===== src/rtl/snake_pkg.sv =====
`default_nettype none
// ============================================================================
//  Module      : snake_pkg
//  Description : Shared direction encoding, helpers and grid constants.
//  Revision    : 1.0
// ============================================================================
package snake_pkg;

    localparam logic [1:0] DIR_RIGHT = 2'd0;
    localparam logic [1:0] DIR_UP    = 2'd1;
    localparam logic [1:0] DIR_LEFT  = 2'd2;
    localparam logic [1:0] DIR_DOWN  = 2'd3;

    localparam int GRID_SIZE_X = 16;
    localparam int GRID_SIZE_Y = 16;

    // Flipping the MSB maps right<->left and up<->down.
    function automatic logic [1:0] opposite_dir(input logic [1:0] d);
        return d ^ 2'b10;
    endfunction

endpackage : snake_pkg
`default_nettype wire


===== src/rtl/dir_cmd_queue_if.sv =====
`default_nettype none
// ============================================================================
//  Module      : dir_cmd_queue_if
//  Description : Key/step inputs and queued-direction outputs of the queue.
//  Revision    : 1.0
// ============================================================================
interface dir_cmd_queue_if #(
    parameter int DEPTH = 4
) ();
    logic                         start;
    logic [1:0]                   key_dir;
    logic                         key_valid;
    logic                         step;
    logic [1:0]                   dir_out;
    logic [$clog2(DEPTH+1)-1:0]   count;
    logic                         full;
    logic                         empty;
    logic                         dropped;

    modport master (
        output start, key_dir, key_valid, step,
        input  dir_out, count, full, empty, dropped
    );

    modport slave (
        input  start, key_dir, key_valid, step,
        output dir_out, count, full, empty, dropped
    );
endinterface : dir_cmd_queue_if
`default_nettype wire


===== src/rtl/dir_fifo.sv =====
`default_nettype none
// ============================================================================
//  Module      : dir_fifo
//  Description : DEPTH x 2-bit circular FIFO exposing head and tail entries.
//  Revision    : 1.0
// ============================================================================
module dir_fifo #(
    parameter int DEPTH = 4
) (
    input  wire logic                       clk,
    input  wire logic                       rst,
    input  wire logic                       flush_i,
    input  wire logic                       push_i,
    input  wire logic                       pop_i,
    input  wire logic [1:0]                 wdata_i,
    output logic      [1:0]                 rdata_o,
    output logic      [1:0]                 tail_o,
    output logic      [$clog2(DEPTH+1)-1:0] count_o
);
    localparam int PTR_W = $clog2(DEPTH);
    localparam int CNT_W = $clog2(DEPTH+1);

    logic [1:0]       mem_q [DEPTH];
    logic [PTR_W-1:0] wr_ptr_q;
    logic [PTR_W-1:0] rd_ptr_q;
    logic [CNT_W-1:0] count_q;
    logic             w_push;
    logic             w_pop;

    // Occupancy guards keep the FIFO safe even if a caller misbehaves.
    assign w_push = push_i & (count_q != CNT_W'(DEPTH));
    assign w_pop  = pop_i  & (count_q != '0);

    always_ff @(posedge clk or posedge rst) begin
        if (rst) begin
            wr_ptr_q <= '0;
            rd_ptr_q <= '0;
            count_q  <= '0;
            for (int i = 0; i < DEPTH; i++) begin
                mem_q[i] <= 2'd0;
            end
        end else if (flush_i) begin
            wr_ptr_q <= '0;
            rd_ptr_q <= '0;
            count_q  <= '0;
        end else begin
            if (w_push) begin
                mem_q[wr_ptr_q] <= wdata_i;
                wr_ptr_q        <= wr_ptr_q + 1'b1;
            end
            if (w_pop) begin
                rd_ptr_q <= rd_ptr_q + 1'b1;
            end
            case ({w_push, w_pop})
                2'b10:   count_q <= count_q + 1'b1;
                2'b01:   count_q <= count_q - 1'b1;
                default: count_q <= count_q;
            endcase
        end
    end

    assign rdata_o = mem_q[rd_ptr_q];
    assign tail_o  = mem_q[wr_ptr_q - 1'b1];
    assign count_o = count_q;

endmodule : dir_fifo
`default_nettype wire


===== src/rtl/dir_cmd_queue.sv =====
`default_nettype none
// ============================================================================
//  Module      : dir_cmd_queue
//  Description : Filters direction key presses and releases one per game step.
//  Revision    : 1.0
// ============================================================================
module dir_cmd_queue
    import snake_pkg::*;
#(
    parameter int         DEPTH    = 4,
    parameter logic [1:0] INIT_DIR = DIR_RIGHT
) (
    input  wire logic       clk,
    input  wire logic       rst,
    dir_cmd_queue_if.slave  bus
);
    localparam int CNT_W = $clog2(DEPTH+1);

    logic [1:0]       dir_out_q;
    logic [1:0]       dir_out_d;
    logic             dropped_q;
    logic             dropped_d;
    logic [1:0]       w_head;
    logic [1:0]       w_tail;
    logic [CNT_W-1:0] w_count;
    logic             w_full;
    logic             w_empty;
    logic [1:0]       w_ref_dir;
    logic             w_accept;
    logic             w_push;
    logic             w_pop;

    assign w_full  = (w_count == CNT_W'(DEPTH));
    assign w_empty = (w_count == '0);

    // Compare against the newest accepted command, not the one on screen.
    assign w_ref_dir = w_empty ? dir_out_q : w_tail;
    assign w_accept  = (bus.key_dir != w_ref_dir) &&
                       (bus.key_dir != opposite_dir(w_ref_dir));
    assign w_push    = bus.key_valid & ~bus.start & ~w_full & w_accept;
    assign w_pop     = bus.step & ~bus.start & ~w_empty;

    dir_fifo #(
        .DEPTH (DEPTH)
    ) u_fifo (
        .clk     (clk),
        .rst     (rst),
        .flush_i (bus.start),
        .push_i  (w_push),
        .pop_i   (w_pop),
        .wdata_i (bus.key_dir),
        .rdata_o (w_head),
        .tail_o  (w_tail),
        .count_o (w_count)
    );

    always_comb begin
        dir_out_d = dir_out_q;
        dropped_d = 1'b0;
        if (bus.start) begin
            dir_out_d = INIT_DIR;
        end else begin
            if (w_pop) begin
                dir_out_d = w_head;
            end
            dropped_d = bus.key_valid & ~w_push;
        end
    end

    always_ff @(posedge clk or posedge rst) begin
        if (rst) begin
            dir_out_q <= INIT_DIR;
            dropped_q <= 1'b0;
        end else begin
            dir_out_q <= dir_out_d;
            dropped_q <= dropped_d;
        end
    end

    assign bus.dir_out = dir_out_q;
    assign bus.dropped = dropped_q;
    assign bus.count   = w_count;
    assign bus.full    = w_full;
    assign bus.empty   = w_empty;

endmodule : dir_cmd_queue
`default_nettype wire


===== src/flat_wrapper.sv =====
// flat-port wrapper written by rule: the top's interface ports become plain ports
module dir_cmd_queue_flat import snake_pkg::*;
#(
    parameter int         DEPTH    = 4,
    parameter logic [1:0] INIT_DIR = DIR_RIGHT
)
  (clk, rst, bus_start, bus_key_dir, bus_key_valid, bus_step, bus_dir_out, bus_count, bus_full, bus_empty, bus_dropped);
  dir_cmd_queue_if #(.DEPTH(DEPTH)) bus_i ();
  input  wire logic clk;
  input  wire logic rst;
  input wire logic [$bits(bus_i.start)-1:0] bus_start;
  input wire logic [$bits(bus_i.key_dir)-1:0] bus_key_dir;
  input wire logic [$bits(bus_i.key_valid)-1:0] bus_key_valid;
  input wire logic [$bits(bus_i.step)-1:0] bus_step;
  output wire logic [$bits(bus_i.dir_out)-1:0] bus_dir_out;
  output wire logic [$bits(bus_i.count)-1:0] bus_count;
  output wire logic [$bits(bus_i.full)-1:0] bus_full;
  output wire logic [$bits(bus_i.empty)-1:0] bus_empty;
  output wire logic [$bits(bus_i.dropped)-1:0] bus_dropped;
  assign bus_i.start = bus_start;
  assign bus_i.key_dir = bus_key_dir;
  assign bus_i.key_valid = bus_key_valid;
  assign bus_i.step = bus_step;
  assign bus_dir_out = bus_i.dir_out;
  assign bus_count = bus_i.count;
  assign bus_full = bus_i.full;
  assign bus_empty = bus_i.empty;
  assign bus_dropped = bus_i.dropped;
  dir_cmd_queue #(.DEPTH(DEPTH), .INIT_DIR(INIT_DIR)) u_core (.clk(clk), .rst(rst), .bus(bus_i));
endmodule

===== config.mk =====
export PLATFORM = ihp-sg13g2
export DESIGN_NAME = dir_cmd_queue_flat
export DESIGN_NICKNAME = d
export VERILOG_FILES = /design/src/rtl/snake_pkg.sv /design/src/rtl/dir_cmd_queue_if.sv /design/src/rtl/dir_fifo.sv /design/src/rtl/dir_cmd_queue.sv /design/src/flat_wrapper.sv
export SDC_FILE = /design/constraint.sdc
export NUM_CORES = 1
export LEC_CHECK = 0
export ABC_AREA = 1
export CORE_AREA = 20 20 83 86
export CTS_BUF_LIST = sg13g2_buf_4
export CTS_CLUSTER_DIAMETER = 100
export CTS_CLUSTER_SIZE = 4
export DETAILED_ROUTE_END_ITERATION = 16
export DIE_AREA = 0 0 103 106
export DONT_BUFFER_PORTS = 1
export REMOVE_ABC_BUFFERS = 1
export SLEW_MARGIN = 5
export SYNTH_ARGS = -nofsm -noshare
export SYNTH_HDL_FRONTEND = slang
export SYNTH_SLANG_ARGS = --single-unit
export TNS_END_PERCENT = 30

===== constraint.sdc =====
create_clock -name clk -period 1.3 [get_ports clk]
set_clock_uncertainty 0.05 [all_clocks]
set_input_delay 0.065 -clock clk [delete_from_list [all_inputs] [get_ports clk]]
set_output_delay 0.065 -clock clk [all_outputs]
set_load 0.1 [all_outputs]

==> flow_summary.toml, run 1 <==
[outcome]
status = "complete, no violations"

[detailed_routing]
drtIter0Drc = 66
wl_mm = 3.238
via_per_inst = 5.822
drtPass1Iterations = 4
vias = 850
drcViolationCount = 0
routedWlPerCell_um = 22.18
postRouteAntennaNets = 0

[synthesis]
ys_ff_latch = 18
synthCells = 125
yosysSeqAreaShare_pct = 50.31
synth_area_um2 = 1753
ys_warn_count = 1
ys_types = 17
synth_area_per_cell_um2 = 14.02

[finish]
final_nets = 153
final_common_cell = "nand2_1"
layout-drive-gt1-share_pct = 18.49
diodes = 0
area_growth_pct = 13.97
final_cells = 146
nFillCells = 226
layout_common_cells = "nand2_1 (25), inv_1 (20), dfrbpq_1 (15)"
fin_util_pct = 52.93

[placement]
globalplace.congestion = 0.4946
io_buffers = 0
dpl.cell_count = 133
dp_hpwl_mm = 2.438

[grt]
grt_max_degree = 9
grt_usage_pct = 4.200
antenna_found_initial = 0
grt_pass1_vias = 821
grt_pass1_wl_mm = 4.845
grt_overflow = 0

[critical_path]
reg2reg_depth = 10
cp-start-kind = "register"
crit_type = "reg2reg"
r2r_slack_ns = 0.004
crit_path_frequent_cell = "nand2_2"
crit_path_end_kind = "register"
rr_startpoint = "u_core.u_fifo.wr_ptr_q[1]"
reg2reg_to = "u_core.u_fifo.mem_q[6]"
cp-startpoint = "u_core.u_fifo.wr_ptr_q[1]"
cp_top_family = "simple AND/OR/NAND/NOR gates"
path_cells = "inv_4, nor2_2, a21oi_2, nand2_2, nand3_1, nand2_2, nand2_2, inv_2, nand3_1, o21ai_1"
worst-endpoint-required_ns = 1.30
cp.depth = 10
cp.arrival_ns = 1.30
cpPeakStageDelay_ns = 0.22
crit_fanout = 5
cp_slowest_cell = "dfrbpq_2"
worstSetupEndpoint = "u_core.u_fifo.mem_q[6]"
cp_num_buf_inv = 2

[clock_tree]
clk_pin_slew_ns = 0.04
clock_latency_ns = 0.18
htree_levels = 2
cts_inserted_buffers = 5
ctsRootBufferMaster = "buf_4"
clock-sinks = 18
tritoncts = "built"
clock_path_buffers = 2

[worst_hold_path]
hp-class = "in2reg"

[power_and_ir_drop]
powerDensity_nw_per_um2 = 999.7
p_leak_nw = 118.9
vdd_drop_max_mv = 12.15

[sta]
fmax_mhz = 771.7
tightest_slew_ns = 0.4650
drv_fanout = 0
fin_crit_ns = 1.296
whs_ns = 0.02542
slew_headroom_pct = 81.45
setup_violations = 0
drv_slew = 0
period_share_pct = 99.68
rsz0062_at_grt = "yes"
hold_viol = 0

[die]
num_rows = 16
die_h_um = 106
n_tap_cell = 0
start_util_pct = 46.44
core_um2 = 3774
boundaryPins = 15
fp.dieW_um = 103
dieArea_um2 = 10920

[job]
drv_cap = 0
==> worst min path at each step <==
| stage | from | endpoint | cells after the start |
|---|---|---|---|
| floorplan | bus_start | u_core.bus.dropped | 1 |
| global placement | bus_start | u_core.u_fifo.wr_ptr_q[1] | 1 |
| detailed placement | bus_start | u_core.u_fifo.rd_ptr_q[0] | 1 |
| CTS | bus_start | u_core.bus.dir_out[1] | 3 |
| global route | bus_start | u_core.bus.dir_out[1] | 3 |
| finish | bus_start | u_core.bus.dir_out[1] | 3 |
==> through the flow <==
stage                     setup TNS, ns  power, mW  cell area, µm²  setup WS [ns]
after floorplan                  -8.742      1.559            1745        -0.7315
after detailed placement              0      1.689            1811        0.01825
after CTS                             0      1.973            1945        0.01491
after global routing            -0.4783      2.092            1998       -0.09372
final                                 0      1.997            1998       0.004129
after global placement                0      1.675            1811        0.05179
==> cell usage after synthesis <==
cell	count	area, µm²
nor2b_1	2	18.14
nor2_1	8	58.06
nor3_1	6	54.43
dfrbpq_1	18	881.8
nand3_1	7	63.50
inv_1	19	103.4
o21ai_1	12	108.9
xor2_1	1	14.52
nand4_1	1	10.89
buf_1	1	7.258
nand2_1	26	188.7
nand2_2	9	97.98
nor2_2	3	32.66
a21oi_1	8	72.58
a22oi_1	2	21.70
inv_4	1	10.89
inv_2	1	7.258
==> layer usage <==
layer   wire [µm]  vias to the layer above  global-route usage, %
Metal3       1474                       21                  6.912
Metal5          0                        -                      0
Metal4         79                        0                      0
Metal1          -                      456                      -
Metal2       1684                      373                  10.39
==> power by group <==
part           internal, mW  switching, mW
clock network         0.146          0.130
logic                 0.177          0.535
registers             0.935         0.0744
total                  1.26          0.739
==> worst register-to-register path: stages (launching register included) <==
cell      delay [ns]
dfrbpq_2        0.22
inv_4           0.04
nor2_2          0.08
a21oi_2         0.08
nand2_2         0.06
nand3_1         0.10
nand2_2         0.07
nand2_2         0.10
inv_2           0.07
nand3_1         0.17
o21ai_1         0.13
==> logic make-up after synthesis <==
| group | count (synthesis) | share of synthesized area [%] |
|---|---|---|
| AO/OA/AOI/OAI | 22 | 11.59 |
| flip-flops | 18 | 50.31 |
| XOR/XNOR | 1 | 0.8282 |
| AND/OR/NAND/NOR | 62 | 29.92 |
| buffers and inverters | 22 | 7.350 |
==> what timing repair did <==
action                                  CTS  global route
pin swaps                                 1             4
hold buffers                              3             1
hold endpoints to repair                 11             1
resized for setup                         1             7
endpoints found under the setup margin    1            12
setup buffers                             0             2
==> flip-flops by register name, indices dropped and copies added (netlist names) <==
| name | flops |
|---|---|
| u_core.bus.dir_out | 2 |
| u_core.bus.dropped | 1 |
| u_core.u_fifo.count_o | 3 |
| u_core.u_fifo.mem_q | 8 |
| u_core.u_fifo.rd_ptr_q | 2 |
| u_core.u_fifo.wr_ptr_q | 2 |
==> final cells by class <==
class | count | area, µm² | share of cell area, %
sequential | 18 | 887.2 | 44.41
timing repair buffer | 15 | 145.2 | 7.266
clock buffer | 5 | 72.58 | 3.633
clock inverter | 2 | 10.89 | 0.5450
multi-input combinational | 85 | 758.4 | 37.97
inverter | 21 | 123.4 | 6.176
Power figures use the tool's default switching activity.
==> inputs of run 2 (changes only) <==
Settings changed: SETUP_SLACK_MARGIN set to 0.1.
==> flow_summary.toml, run 2 (same netlist as run 1, synthesis figures left out) <==
[die]
dieArea_um2 = 10920
core_um2 = 3774
die_h_um = 106
n_tap_cell = 0
num_rows = 16
start_util_pct = 46.44
boundaryPins = 15
fp.dieW_um = 103

[sta]
slew_headroom_pct = 81.41
hold_viol = 0
fin_crit_ns = 1.235
fmax_mhz = 809.6
drv_fanout = 0
tightest_slew_ns = 0.4660
drv_slew = 0
fin_setup_tns_ns = 0
period_share_pct = 95.01
setup_violations = 0
rsz0062_at_grt = "yes"

[power_and_ir_drop]
combPwrFrac_pct = 35.7
p_leak_nw = 118.3
clkPwrFrac_pct = 13.9
power_mw = 2.003
switching_share_pct = 37.01
p_int_mw = 1.262
seq_power_share_pct = 50.4
power_switching_mw = 0.7415
powerDensity_nw_per_um2 = 989.3
vdd_drop_max_mv = 9.871

[finish]
diodes = 0
post-route-cell-area_um2 = 2025
regMostFlops = "u_core.u_fifo.mem_q"
fin_util_pct = 53.65
final_nets = 156
layout_common_cells = "nand2_1 (24), inv_1 (19), dfrbpq_1 (15)"
area_growth_pct = 15.53
final_common_cell = "nand2_1"
largest_register_ffs = 8
layout-drive-gt1-share_pct = 19.46

[worst_hold_path]
hp-class = "in2reg"

[grt]
grt_pass1_wl_mm = 4.917
metal3_usage_pct = 6.912
grt_overflow = 0
grt_usage_pct = 4.258
grt.busiest_layer = "Metal2"
grt_use_metal2_pct = 10.67
grt_pass1_vias = 825
metal4_usage_pct = 0
grt_max_degree = 9
antenna_found_initial = 0

[critical_path]
path_cells = "inv_4, nand3_1, nand2_1, nor2b_2, nand2_2, nand2_2, nand2_2, nand2_2, nand2_2, buf_1, nand3_1, nand3_1, nand2_1, nand2_1, nor2b_1"
cp-start-kind = "register"
crit_fanout = 5
cpPeakStageDelay_ns = 0.22
crit_path_end_kind = "register"
worst-endpoint-required_ns = 1.32
cp_slowest_cell = "dfrbpq_2"
crit_type = "reg2reg"
crit_path_frequent_cell = "nand2_2"
cp.arrival_ns = 1.26

[clock_tree]
clk_pin_slew_ns = 0.04
clock_latency_ns = 0.19
cts_inserted_buffers = 5
clock-sinks = 18
htree_levels = 2
clock_path_buffers = 2
ctsRootBufferMaster = "buf_4"
tritoncts = "built"

[placement]
globalplace.congestion = 0.4946
dp_hpwl_mm = 2.438
io_buffers = 0
place_area_um2 = 1811

[detailed_routing]
routedWlPerCell_um = 21.52
via_per_inst = 5.685
drtPass1Iterations = 4
vias = 847
drtIter0Drc = 86
drcViolationCount = 0
postRouteAntennaNets = 0
wl_mm = 3.206

[job]
drv_cap = 0

[outcome]
status = "complete, no violations"
## run 2: changes by cell type in the layout (fill, tap and decap cells not counted)
cell and delta:
buf_1 +3, inv_2 +1, nand2_1 -1, nand2_2 +1, inv_1 -1
## run 2: power groups by stage
stage | Sequential, mW | Clock [mW] | Combinational [mW]
final | 1.01 | 0.278 | 0.716
after global routing | 1.02 | 0.300 | 0.777
after CTS | 1.01 | 0.283 | 0.712
after detailed placement | 1.02 | 0 | 0.674
after global placement | 1.01 | 0 | 0.661
after floorplan | 1.18 | 0 | 0.382
## run 2: per-stage QoR
| stage | hold slack [ns] | setup WS, ns | cells |
|---|---|---|---|
| detailed placement | 0.08151 | 0.01825 | 133 |
| global placement | 0.08062 | 0.05179 | 133 |
| CTS | 0.01832 | 0.05545 | 147 |
| finish | 0.02792 | 0.06488 | 149 |
| floorplan | 0.07314 | -0.7315 | 124 |
| global route | 0.03491 | -0.03123 | 149 |
## run 2: what timing repair did
item | CTS | global route
pin swaps | 7 | 5
setup buffers | 4 | 1
hold buffers | 3 | 1
hold endpoints to repair | 11 | 1
gates resized for setup | 6 | 4
setup endpoints to repair | 12 | 12
## run 2: per-layer routing
metal   vias up  wire (µm)  share of wire, %
Metal1      464          -                 -
Metal2      363       1686                53
Metal3       20       1453                45
Metal4        0         66               2.1
Metal5        -          0                 0
## run 2: path summary, 6_finish.rpt
check,startpoint,endpoint,slack (ns),depth (start not counted)
setup / recovery,u_core.u_fifo.wr_ptr_q[1],u_core.u_fifo.count_o[2],0.06,15
hold / removal,bus_start,u_core.bus.dir_out[1],0.03,3
setup reg to reg,u_core.u_fifo.wr_ptr_q[1],u_core.u_fifo.count_o[2],0.06,15
hold reg to reg,u_core.u_fifo.mem_q[7],u_core.u_fifo.mem_q[7],0.24,2
max in group asynchronous,rst,u_core.bus.dir_out[0],0.79,2
min in group asynchronous,rst,u_core.u_fifo.count_o[0],0.14,1
## run 2: area by class of cell
cell class / instances / area, µm²
fillers: 220 / 1749
flip-flops and latches: 18 / 887.2
multi-input cells: 85 / 762.0
repair buffers: 18 / 166.9
inverters: 21 / 125.2
clock buffers: 5 / 72.58
clock inverters: 2 / 10.89
## run 2: critical path, delay by kind of cell (launching register included)
kind,cells,cell delay [ns]
and+or+nand+nor,13,0.70
DFF,1,0.22
buffers and inverters,2,0.13
==> inputs of run 3 (changes only) <==
--- a/config.mk
+++ b/config.mk
@@ -7,3 +7,2 @@
 export LEC_CHECK = 0
-export ABC_AREA = 1
 export CORE_AREA = 20 20 83 86
==> constraint.sdc (replaced) <==
create_clock -name clk -period 1.3 [get_ports clk]
set_clock_uncertainty 0.05 [all_clocks]
set_input_delay 0.195 -clock clk [delete_from_list [all_inputs] [get_ports clk]]
set_output_delay 0.195 -clock clk [all_outputs]
set_load 0.1 [all_outputs]
==> flow_summary.toml, run 3 <==
[synthesis]
synth_area_per_cell_um2 = 19.60
synth_area_um2 = 1706
yosys-top-cells-area = "dfrbpq_1 (52%), mux2_1 (9.6%), mux4_1 (6.7%)"
yosysSeqAreaShare_pct = 51.70
ys_types = 24
ys_ff_latch = 18
synth.most_common_cell = "dfrbpq_1"
ys.flop_type = "dfrbpq_1"
yosysTopAreaCell = "dfrbpq_1"
ys_warn_count = 1
synthCells = 87
synth_top_cells_by_count = "dfrbpq_1 (18), mux2_1 (9), nor2_1 (8)"
netlist.area_leader.share_pct = 51.70

[die]
die_h_um = 106
fp.dieW_um = 103
dieArea_um2 = 10920
start_util_pct = 45.19
core_um2 = 3774
n_tap_cell = 0
boundaryPins = 15
num_rows = 16

[grt]
grt_pass1_vias = 769
antenna_found_initial = 0
grt_pass1_wl_mm = 4.802
grt.busiest_layer = "Metal2"
metal3_usage_pct = 6.814
grt_max_degree = 11
grt_overflow = 0
metal4_usage_pct = 0
grt_use_metal2_pct = 10.67
grt_usage_pct = 4.229

[clock_tree]
clk_pin_slew_ns = 0.04
ctsRootBufferMaster = "buf_4"
htree_levels = 2
clock_path_buffers = 2
hold_buffers = 0
clock-sinks = 18
cts_inserted_buffers = 5
clock_latency_ns = 0.19
cts_setup_buffers = 0
tritoncts = "built"

[critical_path]
crit_type = "reg2reg"
cp_top_family = "multiplexers"
cp_num_buf_inv = 2
cp.depth = 7
cp.arrival_ns = 1.34
path_cells = "mux4_1, buf_2, nand2b_1, a221oi_1, buf_2, nand3_1, mux2_1"
cpPeakStageDelay_ns = 0.20
worst-endpoint-required_ns = 1.32
cp_slowest_cell = "mux4_1"
cp-start-kind = "register"
crit_path_end_kind = "register"
reg2reg_depth = 7
crit_fanout = 7
crit_path_frequent_cell = "buf_2"

[detailed_routing]
drtPass1Iterations = 6
routedWlPerCell_um = 24.69
vias = 710
via_per_inst = 6.068
drcViolationCount = 0
postRouteAntennaNets = 0
drtIter0Drc = 12
wl_mm = 2.889

[finish]
layout_common_cells = "buf_1 (17), dfrbpq_1 (17), mux2_1 (9)"
area_growth_pct = 17.87
regMostFlops = "u_core.u_fifo.mem_q"
layout-drive-gt1-share_pct = 17.95
nFillCells = 220
final_nets = 124
largest_register_ffs = 8
diodes = 0

[sta]
period_share_pct = 101.7
drv_slew = 0
fmax_mhz = 756.2
fin_crit_ns = 1.322
setup_violations = 5
hold_viol = 0
rsz0062_at_grt = "yes"
drv_fanout = 0
slew_headroom_pct = 83.20
tightest_slew_ns = 0.4212
layout_setup_ws_ns = -0.02240

[outcome]
violations = "setup timing"
status = "finished, violations left"

[placement]
dp_hpwl_mm = 2.183
dpl_worst_slack_ns = -0.03240
globalplace.congestion = 0.4859
io_buffers = 0

[job]
drv_cap = 0

[worst_hold_path]
holdPathStages = 1
hp-class = "in2reg"

[power_and_ir_drop]
powerDensity_nw_per_um2 = 621.1
vdd_drop_max_mv = 3.867
power_mw = 1.249
p_leak_nw = 118.6
## run 3: changes by cell type after synthesis, sizes merged, moves of 3 or more
cell | before | now
nand2 | 35 | 7
nand2b | 0 | 3
xnor2 | 0 | 3
o21ai | 12 | 1
nor2 | 11 | 8
mux2 | 0 | 10
nor3 | 6 | 1
mux4 | 0 | 3
inv | 21 | 6
## run 3: worst paths after layout
check,start,slack (ns),to
hold reg to reg,u_core.bus.dir_out[1],0.24,u_core.bus.dir_out[1]
setup reg to reg,u_core.u_fifo.wr_ptr_q[0],-0.02,u_core.u_fifo.mem_q[2]
setup / recovery,u_core.u_fifo.wr_ptr_q[0],-0.02,u_core.u_fifo.mem_q[2]
hold / removal,bus_start,0.004,u_core.u_fifo.wr_ptr_q[1]
min in group asynchronous,rst,0.14,u_core.u_fifo.wr_ptr_q[0]
max in group asynchronous,rst,0.75,u_core.u_fifo.rd_ptr_q[0]
## run 3: final cells by class
class	count	area, µm²	share of cell area [%]
inverter	6	34.47	1.715
multi-input combinational	60	769.3	38.27
sequential	18	883.6	43.95
timing repair buffer	26	239.5	11.91
clock buffer	5	72.58	3.610
clock inverter	2	10.89	0.5415
## run 3: through the flow
step | area [µm²] | std cells | TNS (ns) | hold WS [ns] | util, %
after global placement | 1880 | 110 | 0 | 0.2082 | 49.81
after CTS | 1980 | 117 | -0.02377 | 0.008191 | 52.45
after floorplan | 1660 | 84 | -8.202 | 0.1977 | -
final | 2010 | 117 | -0.07101 | 0.003854 | 53.27
after global routing | 2010 | 117 | -0.9378 | 0.0001047 | 53.27
after detailed placement | 1880 | 110 | -0.05706 | 0.2086 | 49.81
## run 3: what timing repair did
item | in CTS | in global routing
setup endpoints to repair | 14 | 14
pin swaps | 4 | 2
cloned | 0 | 0
gates resized for setup | 4 | 5
## run 3: cells by family (layout without fill, tap and decap cells)
logic type | after synthesis | after routing | synth area share [%]
AO/OA/AOI/OAI | 10 | 10 | 6.170
XOR/XNOR | 5 | 5 | 4.255
multiplexers | 13 | 13 | 17.45
flip-flops | 18 | 18 | 51.70
buffers and inverters | 9 | 39 | 4.681
AND/OR/NAND/NOR | 32 | 32 | 15.74
## run 3: metal layers
layer   wire length, µm  vias to the layer above
Metal1                -                      375
Metal4               49                        0
Metal3             1276                       14
Metal5                0                        -
Metal2             1563                      321
## run 3: power breakdown
group	internal (mW)	switching, mW	total [mW]
Sequential	0.809	0.0229	0.832
Clock	0.146	0.133	0.279
Combinational	0.0668	0.0708	0.138
